==> src/rtl/surf_wb_arbiter.sv <==
// -----------------------------------------------------------------------------
// surf_wb_arbiter
//
// Two-master, one-slave WISHBONE arbiter for the SURF 22-bit register space.
// m0 is the serial (boardman) master, m1 is the TURF-command master. Whole bus
// cycles are granted (cyc framing) with round-robin fairness on ties. Single
// clock domain (regclk).
//
// Handshake: a master owns the bus from the clock after its cyc is seen in
// IDLE until it drops cyc. Within that tenure each access is offered with
// stb=1 and completes in the cycle where ack=1. stb/adr/dat/we are held
// stable until that ack. An ack is only meaningful while the same master
// holds stb=1.
//
// Optional feature: define SURF_WB_ARB_TIMEOUT_EN to build the stall watchdog.
// It forces an ack carrying TIMEOUT_DATA once an access has been stalled for
// TIMEOUT_CYCLES clocks. Without the macro, timeout_o is tied low and a
// stalled slave holds the grant indefinitely.
//
// Ports:
//   wb_clk_i, wb_rst_n_i        clock, asynchronous active-low reset
//   mN_cyc_i/stb_i/we_i         master N bus-cycle request, strobe, write enable
//   mN_adr_i/dat_i              master N address / write data
//   mN_ack_o/dat_o              acknowledge / read data back to master N
//   s_cyc_o/stb_o/we_o          slave-side control from the granted master
//   s_adr_o/dat_o               slave-side address / write data
//   s_ack_i/dat_i               slave acknowledge / read data
//   timeout_o                   one-cycle pulse when the watchdog fires
// -----------------------------------------------------------------------------
module surf_wb_arbiter #(
    parameter int unsigned              ADDR_WIDTH     = 22,
    parameter int unsigned              DATA_WIDTH     = 32,
    parameter int unsigned              TIMEOUT_CYCLES = 1024,
    parameter logic [DATA_WIDTH-1:0]    TIMEOUT_DATA   = 32'hDEADBEEF
) (
    input  logic                    wb_clk_i,
    input  logic                    wb_rst_n_i,

    input  logic                    m0_cyc_i,
    input  logic                    m0_stb_i,
    input  logic                    m0_we_i,
    input  logic [ADDR_WIDTH-1:0]   m0_adr_i,
    input  logic [DATA_WIDTH-1:0]   m0_dat_i,
    output logic                    m0_ack_o,
    output logic [DATA_WIDTH-1:0]   m0_dat_o,

    input  logic                    m1_cyc_i,
    input  logic                    m1_stb_i,
    input  logic                    m1_we_i,
    input  logic [ADDR_WIDTH-1:0]   m1_adr_i,
    input  logic [DATA_WIDTH-1:0]   m1_dat_i,
    output logic                    m1_ack_o,
    output logic [DATA_WIDTH-1:0]   m1_dat_o,

    output logic                    s_cyc_o,
    output logic                    s_stb_o,
    output logic                    s_we_o,
    output logic [ADDR_WIDTH-1:0]   s_adr_o,
    output logic [DATA_WIDTH-1:0]   s_dat_o,
    input  logic                    s_ack_i,
    input  logic [DATA_WIDTH-1:0]   s_dat_i,

    output logic                    timeout_o
);

    // Configuration sanity: the watchdog compare needs at least two states.
    if (TIMEOUT_CYCLES < 2) begin : g_cfg_check
        $error("surf_wb_arbiter: TIMEOUT_CYCLES must be at least 2");
    end

    typedef enum logic [1:0] {
        ST_IDLE = 2'd0,
        ST_GNT0 = 2'd1,
        ST_GNT1 = 2'd2
    } state_t;

    state_t state_q, state_d;
    // Master that most recently received a grant; the other one wins a tie.
    logic   last_q, last_d;
    logic   gnt0, gnt1;
    logic   timeout_fire;

    // ------------------------------------------------------------------
    // Grant FSM
    // ------------------------------------------------------------------
    always_ff @(posedge wb_clk_i or negedge wb_rst_n_i) begin
        if (!wb_rst_n_i) begin
            state_q <= ST_IDLE;
            last_q  <= 1'b1;
        end else begin
            state_q <= state_d;
            last_q  <= last_d;
        end
    end

    always_comb begin
        state_d = state_q;
        last_d  = last_q;
        case (state_q)
            ST_IDLE: begin
                if (m0_cyc_i && m1_cyc_i) begin
                    if (last_q) begin
                        state_d = ST_GNT0;
                        last_d  = 1'b0;
                    end else begin
                        state_d = ST_GNT1;
                        last_d  = 1'b1;
                    end
                end else if (m0_cyc_i) begin
                    state_d = ST_GNT0;
                    last_d  = 1'b0;
                end else if (m1_cyc_i) begin
                    state_d = ST_GNT1;
                    last_d  = 1'b1;
                end
            end
            // Releasing always passes through IDLE, so a waiting master is
            // re-arbitrated there rather than handed the bus directly.
            ST_GNT0: if (!m0_cyc_i) state_d = ST_IDLE;
            ST_GNT1: if (!m1_cyc_i) state_d = ST_IDLE;
            default: state_d = ST_IDLE;
        endcase
    end

    assign gnt0 = (state_q == ST_GNT0);
    assign gnt1 = (state_q == ST_GNT1);

    // ------------------------------------------------------------------
    // Slave-side mux: combinational from the granted master, zero in IDLE
    // ------------------------------------------------------------------
    always_comb begin
        s_cyc_o = 1'b0;
        s_stb_o = 1'b0;
        s_we_o  = 1'b0;
        s_adr_o = '0;
        s_dat_o = '0;
        if (gnt0) begin
            s_cyc_o = m0_cyc_i;
            s_stb_o = m0_stb_i;
            s_we_o  = m0_we_i;
            s_adr_o = m0_adr_i;
            s_dat_o = m0_dat_i;
        end else if (gnt1) begin
            s_cyc_o = m1_cyc_i;
            s_stb_o = m1_stb_i;
            s_we_o  = m1_we_i;
            s_adr_o = m1_adr_i;
            s_dat_o = m1_dat_i;
        end
    end

    // ------------------------------------------------------------------
    // Stall watchdog
    // ------------------------------------------------------------------
`ifdef SURF_WB_ARB_TIMEOUT_EN
    localparam int unsigned CNT_W = $clog2(TIMEOUT_CYCLES);

    logic [CNT_W-1:0] wdog_cnt_q;

    // Counts clocks of the current unacknowledged strobe. A real ack in the
    // terminal cycle wins, so the fire term requires s_ack_i low.
    assign timeout_fire = s_stb_o && !s_ack_i &&
                          (wdog_cnt_q == CNT_W'(TIMEOUT_CYCLES - 1));

    always_ff @(posedge wb_clk_i or negedge wb_rst_n_i) begin
        if (!wb_rst_n_i) begin
            wdog_cnt_q <= '0;
        end else if (!s_stb_o || s_ack_i || timeout_fire) begin
            wdog_cnt_q <= '0;
        end else begin
            wdog_cnt_q <= wdog_cnt_q + 1'b1;
        end
    end
`else
    assign timeout_fire = 1'b0;
`endif

    // ------------------------------------------------------------------
    // Return path. Acks in IDLE (stray) and to the waiting master are
    // dropped by the grant qualifier.
    // ------------------------------------------------------------------
    assign m0_ack_o  = gnt0 && ((s_ack_i && m0_stb_i) || timeout_fire);
    assign m1_ack_o  = gnt1 && ((s_ack_i && m1_stb_i) || timeout_fire);
    assign m0_dat_o  = (gnt0 && timeout_fire) ? TIMEOUT_DATA : s_dat_i;
    assign m1_dat_o  = (gnt1 && timeout_fire) ? TIMEOUT_DATA : s_dat_i;
    assign timeout_o = timeout_fire;

endmodule

==> config.mk <==
export PLATFORM = asap7
export DESIGN_NAME = surf_wb_arbiter
export DESIGN_NICKNAME = d
export VERILOG_FILES = /design/src/rtl/surf_wb_arbiter.sv
export SDC_FILE = /design/constraint.sdc
export NUM_CORES = 1
export LEC_CHECK = 0
export BUFFER_PORTS_ARGS = -buffer_cell BUFx4_ASAP7_75t_R
export CAP_MARGIN = 20
export CORE_ASPECT_RATIO = 1.2
export CORE_UTILIZATION = 27
export CORNER = TC
export DETAILED_ROUTE_END_ITERATION = 10
export PLACE_DENSITY = 0.82
export SETUP_SLACK_MARGIN = 50.0
export SLEW_MARGIN = 20
export SYNTH_ARGS = -nofsm -noshare
export SYNTH_HDL_FRONTEND = slang
export SYNTH_SLANG_ARGS = --single-unit
==> constraint.sdc <==
# times in ps, capacitances in fF
create_clock -name wb_clk_i -period 310 [get_ports wb_clk_i]
set_clock_uncertainty 15 [all_clocks]
set_input_delay 62 -clock wb_clk_i [delete_from_list [all_inputs] [get_ports wb_clk_i]]
set_output_delay 62 -clock wb_clk_i [all_outputs]
set_load 2 [all_outputs]
==> impl_metrics.tcl, run 1 <==
set metrics [dict create \
    wirelength_um 859 \
    cts_tree "done" \
    synth-compound-area-share 0.495 \
    ys_seq_area_frac 0.0671 \
    drt_first_pass_iters 4 \
    synthAdderAreaFrac 0 \
    cp_max_fo 6 \
    drtIter0Drc 24 \
    wl_per_cell_um 2.50 \
    synth_seq_cells 3 \
    cp_top_family "buffers and inverters" \
    multi_input_area_um2 11.5 \
    tightestPinTransition_ps 36.9 \
    grt_pass1_vias 2197 \
    cts_buffers 3 \
    wl_m4_um 114 \
    combPwrFrac 0.886 \
    vias_per_cell 6.39 \
    grtUsageTotal 0.102 \
    arrival_ps 224 \
    slowest_stage "DFFASRHQNx1" \
    power_density_nw_per_um2 9280 \
    fin_setup_tns_ps 0 \
    ff_latch_area_um2 1.14 \
    via_count 2197 \
    syn-cell-area_um2 17.0 \
    wl_m3_um 338 \
    fmax_mhz 3320 \
    mostFrequentLayoutCells "173 x BUFx4, 51 x AO22x2, 11 x AND2x4" \
    status "finished, final reports clean" \
    dp_slack_ps 9.29 \
    start_util 0.282 \
    synthDistinctLibCells 21 \
    p_sw_uw 117 \
    cp.required_ps 233 \
    crit_chain "BUFx3 -> INVx3 -> AND2x2 -> AO22x2 -> BUFx4" \
    clk_latency_ps 34 \
    cts_max_path_buffers 2 \
    hpwl_um 593 \
    yosys_warnings 1 \
    synth_comb_area_leader "compound AO/OA/AOI/OAI gates" \
    period_share 0.971 \
    drive_gt1_frac 0.926 \
    synth-simple-area-share 0.0653 \
    intPower_uw 201 \
    end_kind "output pin" \
    cts_hold_buf 0 \
    finalMaxSlewViolations 0 \
    gp_congestion 0.549 \
    cts.clk_slew.worst_paths_ps 10 \
    syn_avg_cell_area_um2 0.111 \
    h-tree-depth 1 \
    relSlewSlack 0.885 \
    yosys.area_share.xor_xnor 0 \
    hold_class "input port to async pin" \
    syn2layout_area_growth_pct 102 \
    path_class "register to output pin" \
    die_x_um 9.23 \
    ios 273 \
    syn_inst 153 \
    row_count 31 \
    worst-path-buf-inv 3 \
    cpPeakStageDelay_ps 63 \
    fillers 298 \
    nNetsFinal 432 \
    ir_worst_vdd_uv 1420 \
    finalNonFillerCells 344 \
    p_leak_uw 0.0371 \
    grt_max_degree 15 \
    postLayoutSetupSlackWorst_ps 8.91 \
    dp_cells 318 \
    grt_pass1_wl_mm 1.25 \
    die_y_um 10.7 \
    layout_min_cycle_time_ps 301 \
    n_antenna_cell 0 \
    clockPowerShare 0.058 \
    critical_path.startpoint_type "register" \
    core-area_um2 60.1 \
    maxCapViolations 0 \
    wl_m2_um 289 \
    hold_viol_final 0 \
    dieArea_um2 98.6 \
    setup_viol_count_final 0 \
    port-buffer-count 175 \
    remaining_drc_errors 0 \
    cts_sinks 3 \
    switching_share 0.367 \
    rsz0062_at_grt "yes" \
    antenna_left 0 \
    grt_remaining_overflow 0 \
    layout_commonest_cell "BUFx4" \
    cts_root_buffer "BUFx2" \
    p_seq_frac 0.056 \
]
[layout make-up]
class,instances,area share
Clock buffer,4,0.00851
Inverter,2,0.00426
Multi-Input combinational cell,83,0.337
Sequential cell,3,0.0332
Tap cell,62,0.0528
Tie cell,4,0.00511
Timing Repair Buffer,184,0.556
Timing Repair inverter,2,0.00340
[power groups by stage]
stage / clock network (uW) / logic [uW] / registers, uW
after floorplan: 0 / 144 / 20.1
after global placement: 0 / 230 / 19.6
after detailed placement: 0 / 231 / 19.9
after CTS: 18.9 / 278 / 18.0
after global routing: 19.5 / 291 / 18.2
final: 18.6 / 282 / 17.7
[registers in the layout, summed over array words and instances (netlist names)]
register / cells
last_q: 1
state_q: 2
[path summary, 6_finish.rpt]
| check | end | startpoint | cells after the start | slack, ps |
|---|---|---|---|---|
| hold / removal | state_q[0] | wb_rst_n_i | 1 | 8 |
| max in group asynchronous | last_q | wb_rst_n_i | 1 | 251 |
| setup reg to reg | last_q | state_q[1] | 6 | 106 |
| hold reg to reg | last_q | last_q | 2 | 63 |
| setup / recovery | s_adr_o[9] | state_q[0] | 5 | 9 |
| min in group wb_clk_i | state_q[0] | m0_cyc_i | 3 | 48 |
[per-stage QoR]
stage	cell area, um^2	utilization	power, uW	hold slack, ps
final	34.3	0.570	318	8.42
after global placement	30.8	0.512	250	44.8
after detailed placement	30.8	0.512	251	45.1
after floorplan	17.0	-	164	20.3
after CTS	34.0	0.565	315	7.76
after global routing	34.3	0.570	329	6.98
[cell families (layout without fill, tap and decap cells)]
| kind of cell | after synthesis | after routing |
|---|---|---|
| simple gates | 11 | 24 |
| compound gates | 59 | 59 |
| buf+inv | 78 | 192 |
| flops | 3 | 3 |
| other cells | 2 | 4 |
[Yosys cell counts]
library cell / count / area [um^2]
AND2x2: 1 / 0.0875
OR2x2: 1 / 0.0875
BUFx12f: 1 / 0.262
NOR2x1: 1 / 0.0875
BUFx2: 66 / 4.81
INVx2: 1 / 0.0583
OA211x2: 1 / 0.117
TIELOx1: 1 / 0.0437
NAND2x1: 1 / 0.0875
DFFASRHQNx1: 3 / 1.14
BUFx3: 5 / 0.437
BUFx6f: 4 / 0.583
AO22x2: 50 / 7.29
INVx3: 1 / 0.0729
AO22x1: 6 / 0.787
AO21x1: 1 / 0.0875
AND2x4: 2 / 0.292
AND4x1: 2 / 0.204
AOI21x1: 1 / 0.117
AND3x1: 3 / 0.262
TIEHIx1: 1 / 0.0437
[what timing repair did]
item                                    CTS  global route
endpoints found under the setup margin   59            59
pin swaps                                 3             0
resized for setup                        14             4
cloned                                   15             1
setup buffers                             5             1
[metal layers]
metal,track usage,vias to the layer above,share of wire
M6,0.00910,0,0.0081
M3,0.181,234,0.39
M4,0.0520,168,0.13
M5,0.0659,25,0.13
M2,0.203,1002,0.34
M7,0,-,0
M1,-,768,-
No activity file was read; power rests on OpenSTA's default activity.
==> inputs of run 2 (changes only) <==
--- a/config.mk
+++ b/config.mk
@@ -7,7 +7,6 @@
 export LEC_CHECK = 0
 export BUFFER_PORTS_ARGS = -buffer_cell BUFx4_ASAP7_75t_R
 export CAP_MARGIN = 20
-export CORE_ASPECT_RATIO = 1.2
 export CORE_UTILIZATION = 27
 export CORNER = TC
 export DETAILED_ROUTE_END_ITERATION = 10
==> impl_metrics.tcl, run 2 (synthesized netlist as in run 1, its figures left out) <==
set metrics [dict create \
    status "finished, final reports clean" \
    nNetsFinal 425 \
    p_seq_frac 0.056 \
    hold_class "input port to async pin" \
    r2r_slack_ps 91 \
    rsz0062_at_grt "yes" \
    die_y_um 9.92 \
    crit_chain "BUFx6f -> AND2x6 -> AO22x2 -> BUFx4" \
    hpwl_um 605 \
    n_antenna_cell 0 \
    h-tree-depth 1 \
    dp_slack_ps 10.2 \
    dieArea_um2 98.5 \
    finalMaxSlewViolations 0 \
    fillers 287 \
    path_class "register to output pin" \
    largest_register_ffs 2 \
    p_leak_uw 0.0419 \
    syn2layout_area_growth_pct 109 \
    p_sw_uw 121 \
    cp_top_family "flip-flops" \
    cp_max_fo 14 \
    regMostFlops "state_q" \
    drtIter0Drc 19 \
    crit-reg2reg-capture "last_q" \
    antenna_left 0 \
    reg_top3 "state_q: 2 flops, last_q: 1 flops" \
    drt_first_pass_iters 2 \
    fin_setup_tns_ps 0 \
    grt_remaining_overflow 0 \
    dp_cells 314 \
    clk_latency_ps 34 \
    gp_congestion 0.552 \
    cpPeakStageDelay_ps 70 \
    post_dp_cell_area_um2 30.7 \
    cts_tree "done" \
    ir_worst_vdd_uv 1400 \
    finalNonFillerCells 333 \
    tightestPinTransition_ps 50.6 \
    arrival_ps 224 \
    layout_min_cycle_time_ps 301 \
    hold_viol_final 0 \
    maxCapViolations 0 \
    cts_root_buffer "BUFx2" \
    critical_path.startpoint_type "register" \
    wl_per_cell_um 2.60 \
    clockPowerShare 0.055 \
    core-area_um2 61.7 \
    start_util 0.275 \
    vias_per_cell 6.55 \
    row_count 29 \
    cts_hold_buf 0 \
    port-buffer-count 175 \
    grt_max_degree 15 \
    remaining_drc_errors 0 \
    relSlewSlack 0.842 \
    stdcell_area_um2 35.5 \
    grtUsageTotal 0.100 \
    ios 273 \
    slowest_stage "DFFASRHQNx1" \
    wirelength_um 866 \
    cts.clk_slew.worst_paths_ps 9 \
    end_kind "output pin" \
    cts_buffers 3 \
    switching_share 0.354 \
    via_count 2182 \
    combPwrFrac 0.890 \
    cts_max_path_buffers 2 \
    setup_viol_count_final 0 \
    fmax_mhz 3320 \
    intPower_uw 221 \
    mostFrequentLayoutCells "122 x BUFx4, 55 x AO22x2, 54 x BUFx6f" \
    layout_commonest_cell "BUFx4" \
    drive_gt1_frac 0.938 \
    timing.rr.start "state_q[0]" \
    reg2regPathDepth 5 \
    die_x_um 9.92 \
    fin_util 0.575 \
    grt_pass1_wl_mm 1.22 \
    worst-path-buf-inv 2 \
    postLayoutSetupSlackWorst_ps 8.87 \
    grt_pass1_vias 2123 \
    power_density_nw_per_um2 9650 \
    cts_sinks 3 \
    cp.required_ps 233 \
    period_share 0.971 \
]
run 2: changes by cell type in the layout (fill, tap and decap cells not counted):
cell     change
AO22x1       -4
AND2x4       -3
BUFx4f       -1
AND2x2       +1
BUFx3        -1
BUFx6f      +51
BUFx12f      -1
INVx2        -2
AO22x2       +4
BUFx4       -51
run 2: worst register-to-register path, stage delays in order (launching register included):
cell and delay [ps]:
DFFASRHQNx1 68, BUFx6f 28, BUFx6f 18, BUFx3 18, AND3x1 30, AO21x1 23
run 2: how the worst max path moves through the flow:
stage                from          end  slack (ps)  cells past startpoint
3_5_place_dp   state_q[0]  s_dat_o[30]          10                      4
2_1_floorplan  state_q[1]   s_adr_o[0]          50                      5
4_1_cts        state_q[1]  s_dat_o[25]           8                      4
6_report       state_q[0]  s_dat_o[25]           9                      4
5_1_grt        state_q[1]  s_dat_o[25]           3                      4
3_3_place_gp   state_q[0]  s_adr_o[12]          13                      4
run 2: area by class of cell:
cell class | count | area [um^2] | share of cell area
sequential | 3 | 1.14 | 0.0320
multi-input combinational | 81 | 11.2 | 0.317
tap | 58 | 1.69 | 0.0476
clock buffer | 4 | 0.292 | 0.00821
timing repair buffer | 181 | 20.8 | 0.586
inverter | 2 | 0.146 | 0.00411
tie | 4 | 0.175 | 0.00493
run 2: what timing repair did:
action	4_1_cts	5_1_grt
pin swaps	41	20
resized for setup	113	6
setup endpoints to repair	58	59
gates cloned	11	0
setup buffers	4	0
run 2: metrics by stage:
| step | hold WS [ps] | power [uW] |
|---|---|---|
| CTS | 7.71 | 341 |
| finish | 7.63 | 343 |
| detailed placement | 44.9 | 251 |
| floorplan | 20.3 | 164 |
| global placement | 45.1 | 250 |
| global route | 6.70 | 353 |
run 2: layer usage:
layer,GRT usage,up-vias,wire length [um]
M7,0,-,0
M6,0.0205,0,15
M5,0.0626,44,99
M4,0.0356,147,111
M3,0.173,238,341
M2,0.212,1001,298
M1,-,752,-
run 2: power by group through the flow:
stage,Combinational (uW),Clock [uW],Sequential [uW]
floorplan,144,0,20.1
global placement,230,0,19.2
detailed placement,232,0,19.4
CTS,303,18.9,19.0
global route,314,19.5,19.3
finish,305,18.7,19.0
==> inputs of run 3 (changes only) <==
--- a/config.mk
+++ b/config.mk
@@ -5,11 +5,13 @@
 export SDC_FILE = /design/constraint.sdc
 export NUM_CORES = 1
 export LEC_CHECK = 0
+export ABC_CLOCK_PERIOD_IN_PS = 310
 export BUFFER_PORTS_ARGS = -buffer_cell BUFx4_ASAP7_75t_R
 export CAP_MARGIN = 20
 export CORE_UTILIZATION = 27
 export CORNER = TC
 export DETAILED_ROUTE_END_ITERATION = 10
+export GPL_TIMING_DRIVEN = 0
 export PLACE_DENSITY = 0.82
 export SETUP_SLACK_MARGIN = 50.0
 export SLEW_MARGIN = 20
==> impl_metrics.tcl, run 3 (synthesized netlist as in run 1, its figures left out) <==
set metrics [dict create \
    status "finished with violations" \
    violations "setup timing" \
    maxCapViolations 0 \
    cts_sinks 3 \
    relSlewSlack 0.833 \
    cp_max_fo 5 \
    setup_viol_count_final 15 \
    cts_buffers 3 \
    rsz0062_at_grt "yes" \
    core-area_um2 61.7 \
    grt_max_degree 11 \
    grt_remaining_overflow 0 \
    critical_path.startpoint_type "register" \
    regMostFlops "state_q" \
    timing.rr.start "state_q[1]" \
    arrival_ps 234 \
    end_kind "output pin" \
    row_count 29 \
    fin_setup_tns_ps -5.86 \
    port-buffer-count 239 \
    start_util 0.275 \
    hold_viol_final 0 \
    finalMaxSlewViolations 0 \
    gp_congestion 0.590 \
    grtUsageTotal 0.117 \
    die_x_um 9.92 \
    ios 273 \
    p_leak_uw 0.0570 \
    postLayoutSetupSlackWorst_ps -1.12 \
    cts_max_path_buffers 2 \
    die_y_um 9.92 \
    fin_util 0.779 \
    crit_path_end "s_dat_o[22]" \
    drt_first_pass_iters 3 \
    reg2regPathDepth 4 \
    remaining_drc_errors 0 \
    h-tree-depth 1 \
    reg_top3 "state_q: 2 flops, last_q: 1 flops" \
    antenna_left 0 \
    wirelength_mm 1.04 \
    crit-reg2reg-capture "last_q" \
    cts_hold_buf 0 \
    syn2layout_area_growth_pct 184 \
    grt_pass1_wl_mm 1.44 \
    fmax_mhz 3210 \
    ir_worst_vdd_uv 1920 \
    r2r_slack_ps 113 \
    layout_commonest_cell "BUFx4" \
    vias_per_cell 5.79 \
    fillers 292 \
    finalNonFillerCells 470 \
    grt_pass1_vias 2666 \
    largest_register_ffs 2 \
    drtIter0Drc 43 \
    nNetsFinal 562 \
    tightestPinTransition_ps 53.4 \
    period_share 1.00 \
    layout_min_cycle_time_ps 311 \
    dp_cells 452 \
    cp.required_ps 233 \
    dieArea_um2 98.5 \
    cts_tree "done" \
    cts.clk_slew.worst_paths_ps 10 \
    power_density_nw_per_um2 8450 \
    cts_root_buffer "BUFx2" \
    clk_latency_ps 34 \
    via_count 2721 \
    path_class "register to output pin" \
    whs_ps 7.77 \
    drive_gt1_frac 0.959 \
    mostFrequentLayoutCells "191 x BUFx4, 69 x BUFx2, 55 x AO22x2" \
    hpwl_um 906 \
    startpoint "state_q[1]" \
    n_antenna_cell 0 \
    wl_per_cell_um 2.21 \
    hold_class "input port to async pin" \
    dp_slack_ps 15.2 \
]
run 3: cell count changes in the layout (fill, tap and decap cells not counted), sizes merged:
cell,delta
AND2,-11
BUF,+148
run 3: power by group:
group	switching, uW	internal, uW	leakage [uW]
Combinational	125	243	0.0562
Sequential	4.37	14.8	0.000504
Clock	6.17	12.8	0.000273
Total	136	271	0.0570
run 3: routing by layer:
| metal | routed length, um | track usage | part of all wire |
|---|---|---|---|
| M7 | 0 | 0 | 0 |
| M3 | 428 | 0.211 | 0.41 |
| M2 | 275 | 0.196 | 0.26 |
| M6 | 0 | 0 | 0 |
| M4 | 202 | 0.0984 | 0.19 |
| M5 | 135 | 0.0794 | 0.13 |
run 3: through the flow:
stage	power, uW	cell area (um^2)
floorplan	164	17.0
global placement	312	43.1
detailed placement	314	43.1
CTS	367	45.7
global route	419	48.1
finish	406	48.1
run 3: worst min-delay path by stage:
| stage | depth (start not counted) | end | slack [ps] | from |
|---|---|---|---|---|
| after floorplan | 0 | last_q | 20 | wb_rst_n_i |
| after global placement | 1 | last_q | 45 | wb_rst_n_i |
| after detailed placement | 1 | last_q | 45 | wb_rst_n_i |
| after CTS | 1 | last_q | 8 | wb_rst_n_i |
| after global routing | 1 | state_q[1] | 6 | wb_rst_n_i |
| final | 1 | state_q[1] | 8 | wb_rst_n_i |
run 3: layout make-up:
type,instances,area [um^2],share of cell area
inverters,2,0.131,0.00273
clock buffers,4,0.292,0.00606
flip-flops and latches,3,1.14,0.0237
repair buffers,253,28.5,0.592
multi-input cells,70,9.58,0.199
well taps,58,1.69,0.0352
plain buffers,76,6.60,0.137
tie cells,4,0.175,0.00364
run 3: repair_timing:
item,in CTS,in global routing
setup buffers,6,2
pin swaps,4,37
resized for setup,63,56
cloned,2,4
endpoints found under the setup margin,59,59
run 3: critical path, stage by stage (launching register included):
cell	delay, ps
DFFASRHQNx1	74
INVx3	13
AND2x4	24
BUFx12f	22
BUFx12f	19
AO22x2	26
BUFx6f	18
